--- src/rtl/norm_recip.sv ---
// norm_recip: fixed-point reciprocal stage behind the leading-one normalizer.
//   Restoring divider computes floor(2^(2W-1)/mant), one quotient bit per
//   cycle, saturated to W bits; the normalizer shift count passes through.
// Optional feature macro: NORM_RECIP_ROUND_EN (one extra step, round half up).
// Ports:
//   clk, rst                 clock, synchronous active-high reset
//   in_valid/in_ready        operand handshake (ready only in IDLE)
//   mant_in[W], exp_in[EXPW] normalized mantissa and its shift count
//   out_valid/out_ready      result handshake (held until accepted)
//   recip_out[W], exp_out[EXPW], err  result, passed shift count, zero flag
module norm_recip #(
  parameter int unsigned W    = 10,
  parameter int unsigned EXPW = 5
) (
  input  logic            clk,
  input  logic            rst,
  input  logic            in_valid,
  output logic            in_ready,
  input  logic [W-1:0]    mant_in,
  input  logic [EXPW-1:0] exp_in,
  output logic            out_valid,
  input  logic            out_ready,
  output logic [W-1:0]    recip_out,
  output logic [EXPW-1:0] exp_out,
  output logic            err
);

`ifdef NORM_RECIP_ROUND_EN
  localparam int unsigned QW = W + 2;
`else
  localparam int unsigned QW = W + 1;
`endif
  localparam int unsigned CW = $clog2(QW + 1);

  // Dividend 2^(2W-1): the bits above the QW quotient positions form the
  // starting remainder 2^(W-2); every bit shifted in afterwards is zero.
  localparam logic [W:0] REM_INIT = (W+1)'(1) << (W - 2);

  typedef enum logic [1:0] {IDLE, BUSY, DONE} state_t;

  state_t          state, state_n;
  logic [W:0]      rem, rem_n;
  logic [QW-1:0]   quo, quo_n;
  logic [CW-1:0]   cnt, cnt_n;
  logic [W-1:0]    div, div_n;
  logic [EXPW-1:0] exp_q, exp_q_n;
  logic            zero_q, zero_q_n;
  logic            in_ready_n, out_valid_n, err_n;
  logic [W-1:0]    recip_n;
  logic [EXPW-1:0] exp_out_n;

  logic [W:0]      rem_sh_c;
  logic [W+1:0]    diff_c;
  logic            qbit_c;
  logic [QW-1:0]   quo_step_c;

  // Final quotient to W-bit result with saturation (and optional rounding).
  function automatic logic [W-1:0] finish_q(input logic [QW-1:0] q);
`ifdef NORM_RECIP_ROUND_EN
    logic [W+1:0] sum;
    sum = {1'b0, q[QW-1:1]} + (W+2)'(q[0]);
    return (|sum[W+1:W]) ? {W{1'b1}} : sum[W-1:0];
`else
    return q[W] ? {W{1'b1}} : q[W-1:0];
`endif
  endfunction

  // One restoring step: shift in a zero dividend bit, trial subtract.
  always_comb begin
    rem_sh_c   = {rem[W-1:0], 1'b0};
    diff_c     = {1'b0, rem_sh_c} - {2'b00, div};
    qbit_c     = ~diff_c[W+1];
    quo_step_c = {quo[QW-2:0], qbit_c};
  end

  // Next-state and next-output logic.
  always_comb begin
    state_n   = state;
    rem_n     = rem;
    quo_n     = quo;
    cnt_n     = cnt;
    div_n     = div;
    exp_q_n   = exp_q;
    zero_q_n  = zero_q;
    recip_n   = recip_out;
    exp_out_n = exp_out;
    err_n     = err;

    case (state)
      IDLE: begin
        if (in_valid && in_ready) begin
          div_n    = mant_in;
          exp_q_n  = exp_in;
          zero_q_n = (mant_in == '0);
          rem_n    = REM_INIT;
          quo_n    = '0;
          cnt_n    = CW'(QW);
          state_n  = BUSY;
        end
      end
      BUSY: begin
        rem_n = qbit_c ? diff_c[W:0] : rem_sh_c;
        quo_n = quo_step_c;
        cnt_n = cnt - CW'(1);
        if (cnt == CW'(1)) begin
          state_n   = DONE;
          recip_n   = zero_q ? {W{1'b1}} : finish_q(quo_step_c);
          exp_out_n = exp_q;
          err_n     = zero_q;
        end
      end
      DONE: begin
        if (out_ready) state_n = IDLE;
      end
      default: state_n = IDLE;
    endcase

    in_ready_n  = (state_n == IDLE);
    out_valid_n = (state_n == DONE);
  end

  // State and registered outputs.
  always_ff @(posedge clk) begin
    if (rst) begin
      state     <= IDLE;
      rem       <= '0;
      quo       <= '0;
      cnt       <= '0;
      div       <= '0;
      exp_q     <= '0;
      zero_q    <= 1'b0;
      in_ready  <= 1'b1;
      out_valid <= 1'b0;
      recip_out <= '0;
      exp_out   <= '0;
      err       <= 1'b0;
    end else begin
      state     <= state_n;
      rem       <= rem_n;
      quo       <= quo_n;
      cnt       <= cnt_n;
      div       <= div_n;
      exp_q     <= exp_q_n;
      zero_q    <= zero_q_n;
      in_ready  <= in_ready_n;
      out_valid <= out_valid_n;
      recip_out <= recip_n;
      exp_out   <= exp_out_n;
      err       <= err_n;
    end
  end

endmodule

--- config.mk ---
export PLATFORM = asap7
export DESIGN_NAME = norm_recip
export DESIGN_NICKNAME = d
export VERILOG_FILES = /design/src/rtl/norm_recip.sv
export SDC_FILE = /design/constraint.sdc
export NUM_CORES = 1
export LEC_CHECK = 0
export BUFFER_PORTS_ARGS = -buffer_cell BUFx2_ASAP7_75t_R
export CELL_PAD_IN_SITES_DETAIL_PLACEMENT = 0
export CELL_PAD_IN_SITES_GLOBAL_PLACEMENT = 1
export CORE_ASPECT_RATIO = 2
export CORE_MARGIN = 0.75
export CORE_UTILIZATION = 35
export CORNER = BC
export CTS_CLUSTER_DIAMETER = 20
export DETAILED_ROUTE_END_ITERATION = 8
export PLACE_DENSITY = 0.76
export SYNTH_ARGS = -nofsm -noshare
export SYNTH_HDL_FRONTEND = slang
export SYNTH_SLANG_ARGS = --single-unit
--- constraint.sdc ---
# times in ps, capacitances in fF
create_clock -name clk -period 220 [get_ports clk]
set_clock_uncertainty 20 [all_clocks]
set_input_delay 11 -clock clk [delete_from_list [all_inputs] [get_ports clk]]
set_output_delay 11 -clock clk [all_outputs]
set_load 2 [all_outputs]
==> metrics.md <==
| Metric | Value |
|---|---|
| Antenna cells | 0 |
| Max H-tree Level | 3 |
| Most common cell in the netlist | DFFHQNx1 |
| Die ar. | approximately 170 um2 |
| Area after DPL | 53.5 um2 |
| Setup CP Type | flop to flop |
| Post-route ant nets | 0 |
| CTS clock-pin slew for the worst setup and hold paths | between 15 and 20 ps |
| Slew Limit Fails | 0 |
| F_max | 4140 MHz |
| Hold Path Depth | 5 |
| CTS tree | done |
| Drt drc | 0 |
| Synth Register Bits | 59 |
| Worst rel slew slack | 0.720 |
| YS warnings | 1 |
| Main combinational cell family by area after synthesis | compound AO/OA/AOI/OAI gates |
| Worst flop-to-flop path startpoint | rem[4] |
| Fin area | 58.5 um2 |
| Post-synthesis simple-gate area fraction | 0.204 |
| Clk buf depth | 2 |
| Failing checks | negative setup slack |
| Nets@finish | roughly 480 |
| Final setup vio count | 12 |
| Total global-route track usage | 0.0781 |
| Area of the core region | 124 um2 |
| RSZ-0062 raised after global routing | yes |
| Max VDD drop | around 5.6 mV |
| Setup crit end kind | flop |
| CP startpoint kind | flop |
| Synthesized Nets | 360 |
| Fraction of registers with async set/reset | 0 |
| Endpoints failing hold | 0 |
| Fin crit share | 1.10 |
| Library cells used by synthesis | 42 |
| Crit path largest cell delay | ~50 ps |
| Crit path top cell by count | AND4x1 |
| Required @ worst endpoint | around 230 ps |
| Adder-Cell Fraction of Synth Area | 0.0164 |
| Power Dens Cells | 26000 nW/um2 |
| Syn_area_per_cell | between 0.1 and 0.15 um2 |
| Leakage power | slightly below 40 nW |
| Congestion Overflow GR | 0 |
| Mapped cell area | 44.5 um2 |
| Vias/cell | 5.97 |
| RePlAce Congestion | approximately 0.58 |
| CP Max Fanout | 4 |
| Vias in the first global route | approximately 3.6k |
| I/O pins | 37 |
| Routed WL per cell | ~1.7 um |
| DR vias | ~3.5k |
| First-pass DRT Iterations | 4 |
| DRT Wirelength | 989 um |
| XOR/XNOR Fraction of Synth Area | 0.0517 |
| Share of cells above drive strength 1 | 0.549 |
| Slowest cell on the critical path | DFFHQNx2 |
| Pin count of the biggest net entering global routing | 29 |
| Compound-Gate Fraction of Synth Area | 0.260 |
| Num CTS Buffers | 9 |
| Max-cap violations | 0 |
| Die extent in y | roughly 17 um |
| Synth top area cells | DFFHQNx1, OA211x2, INVx1 |
| DP Wirelength | about 740 um |
| Worst skew pair latency | around 46 ps |
| Min Tclk post-route | ~240 ps |
| CP cell instances | XNOR2x1 -> AND4x1 -> OA211x2 -> BUFx6f -> OR3x2 -> OR4x1 -> AND4x1 -> AOI221x1 |
| Starting density of the core | 0.358 |
| Hold wc startpoint | in_valid |
| Synth top area share | 0.386 |
| Hold Worst Slack | roughly 3 ps |
| Syn-to-layout area delta | 31.4% |
| Path depth of the worst reg2reg path | 8 |
| CP startpoint | rem[4] |
| Primary FF master, synth | DFFHQNx1 |
| # clock sinks | 59 |
| Hold crit path type | primary input to flop |
| Mapped Cells | between 300 and 400 |
| Die W | 9.48 um |
| Synth cell count leaders | DFFHQNx1, INVx1, OA211x2 |
| Slew at the pin with the worst max-slew slack | between 80 and 90 ps |
| Final WS setup | -21.5 ps |
| FP Rows | 58 |
| First-pass GRT wire length | ~1600 um |
| Register area share after synthesis | 0.386 |
| Root buf cell | BUFx4 |
| DR iter-0 viols | 57 |
| Port Buffer Count | 36 |
| Dominant cell type by area after synthesis | DFFHQNx1 |
| Outcome | finished with violations |
| Critical path arrival | roughly 250 ps |
==> stage by stage <==
| step | power, W | setup slack, ps | TNS, ps | util | instances |
|---|---|---|---|---|---|
| 2_1_floorplan | 0.00105 | -20.2 | -144 | - | 340 |
| 3_3_place_gp | 0.00121 | -20.9 | -194 | 0.431 | 522 |
| 3_5_place_dp | 0.00122 | -23.6 | -219 | 0.431 | 522 |
| 4_1_cts | 0.00153 | -19.5 | -171 | 0.471 | 584 |
| 5_1_grt | 0.00157 | -25.6 | -245 | 0.471 | 584 |
| 6_report | 0.00152 | -21.5 | -204 | 0.471 | 584 |
==> layout by cell type (no fill, tap or decap), drive strengths merged, types with 2 or more instances in the layout <==
cell type / Yosys / routed
OA21: 10 / 10
OR3: 10 / 10
OA22: 2 / 2
OA211: 29 / 29
NAND2: 14 / 14
AOI221: 2 / 2
XNOR2: 10 / 10
AO22: 2 / 2
AO21: 12 / 12
AO32: 3 / 3
AND4: 6 / 6
OR2: 15 / 15
OAI22: 9 / 9
AOI21: 3 / 3
AND2: 27 / 27
BUF: 15 / 142
NOR2: 3 / 3
DFFHQN: 59 / 59
AND3: 12 / 12
MAJ: 4 / 4
XOR2: 4 / 4
OA31: 3 / 3
OR4: 8 / 8
INV: 57 / 58
AO221: 10 / 10
OAI21: 4 / 4
==> worst max-delay path, delay by kind of cell, from the launching register on <==
family                 cells  cell delay [ps]
XOR/XNOR                   1               22
buffers and inverters      1               15
AND/OR/NAND/NOR            4               80
flip-flops                 1               51
AO/OA/AOI/OAI              2               39
==> path summary, 6_finish.rpt <==
| path | slack, ps | end |
|---|---|---|
| worst max-delay path | -21 | rem[9] |
| worst min-delay path | 3 | rem[9] |
| worst max register to register | -21 | rem[9] |
| worst min register to register | 31 | quo[3] |
==> timing repair <==
action	4_1_cts	5_1_grt
resized for setup	2	0
setup buffers	1	0
gates cloned	0	0
setup endpoints to repair	12	12
pin swaps	8	3
endpoints found under the hold margin	31	0
hold buffers	45	0
==> kinds of logic after synthesis <==
group,count (synthesis)
compound gates,92
xor+xnor,14
fa+ha+maj,5
buf+inv,72
flops,59
simple gates,98
==> power by group <==
group          switching, W  leakage, nW  internal (W)
clock network      0.000145         1.13      0.000149
logic              0.000321         28.2      0.000393
registers         0.0000365         9.75      0.000479
total              0.000503         39.1       0.00102
==> state kept, by name, summed over array words and instances, names as in the netlist <==
signal	count
in_ready	1
zero_q	1
recip_out	10
state	1
out_valid	1
err	1
quo	10
div	10
exp_out	5
cnt	4
exp_q	5
rem	10
==> cell type report <==
type                    instances  area [um2]
well taps                     116        3.38
multi-input cells             209        23.7
clock inverters                 1      0.0729
fillers                       656        65.8
repair buffers                127        10.1
clock buffers                  15        1.49
flip-flops and latches         59        17.2
inverters                      57        2.57
==> layer usage <==
metal / vias up / track usage / wire length (um)
M7: - / 0 / 0
M4: 41 / 0.0218 / 50
M3: 123 / 0.192 / 602
M2: 1903 / 0.135 / 308
M6: 0 / 0 / 0
M5: 0 / 0.0239 / 28
M1: 1421 / - / -
Power figures use the tool's default switching activity.
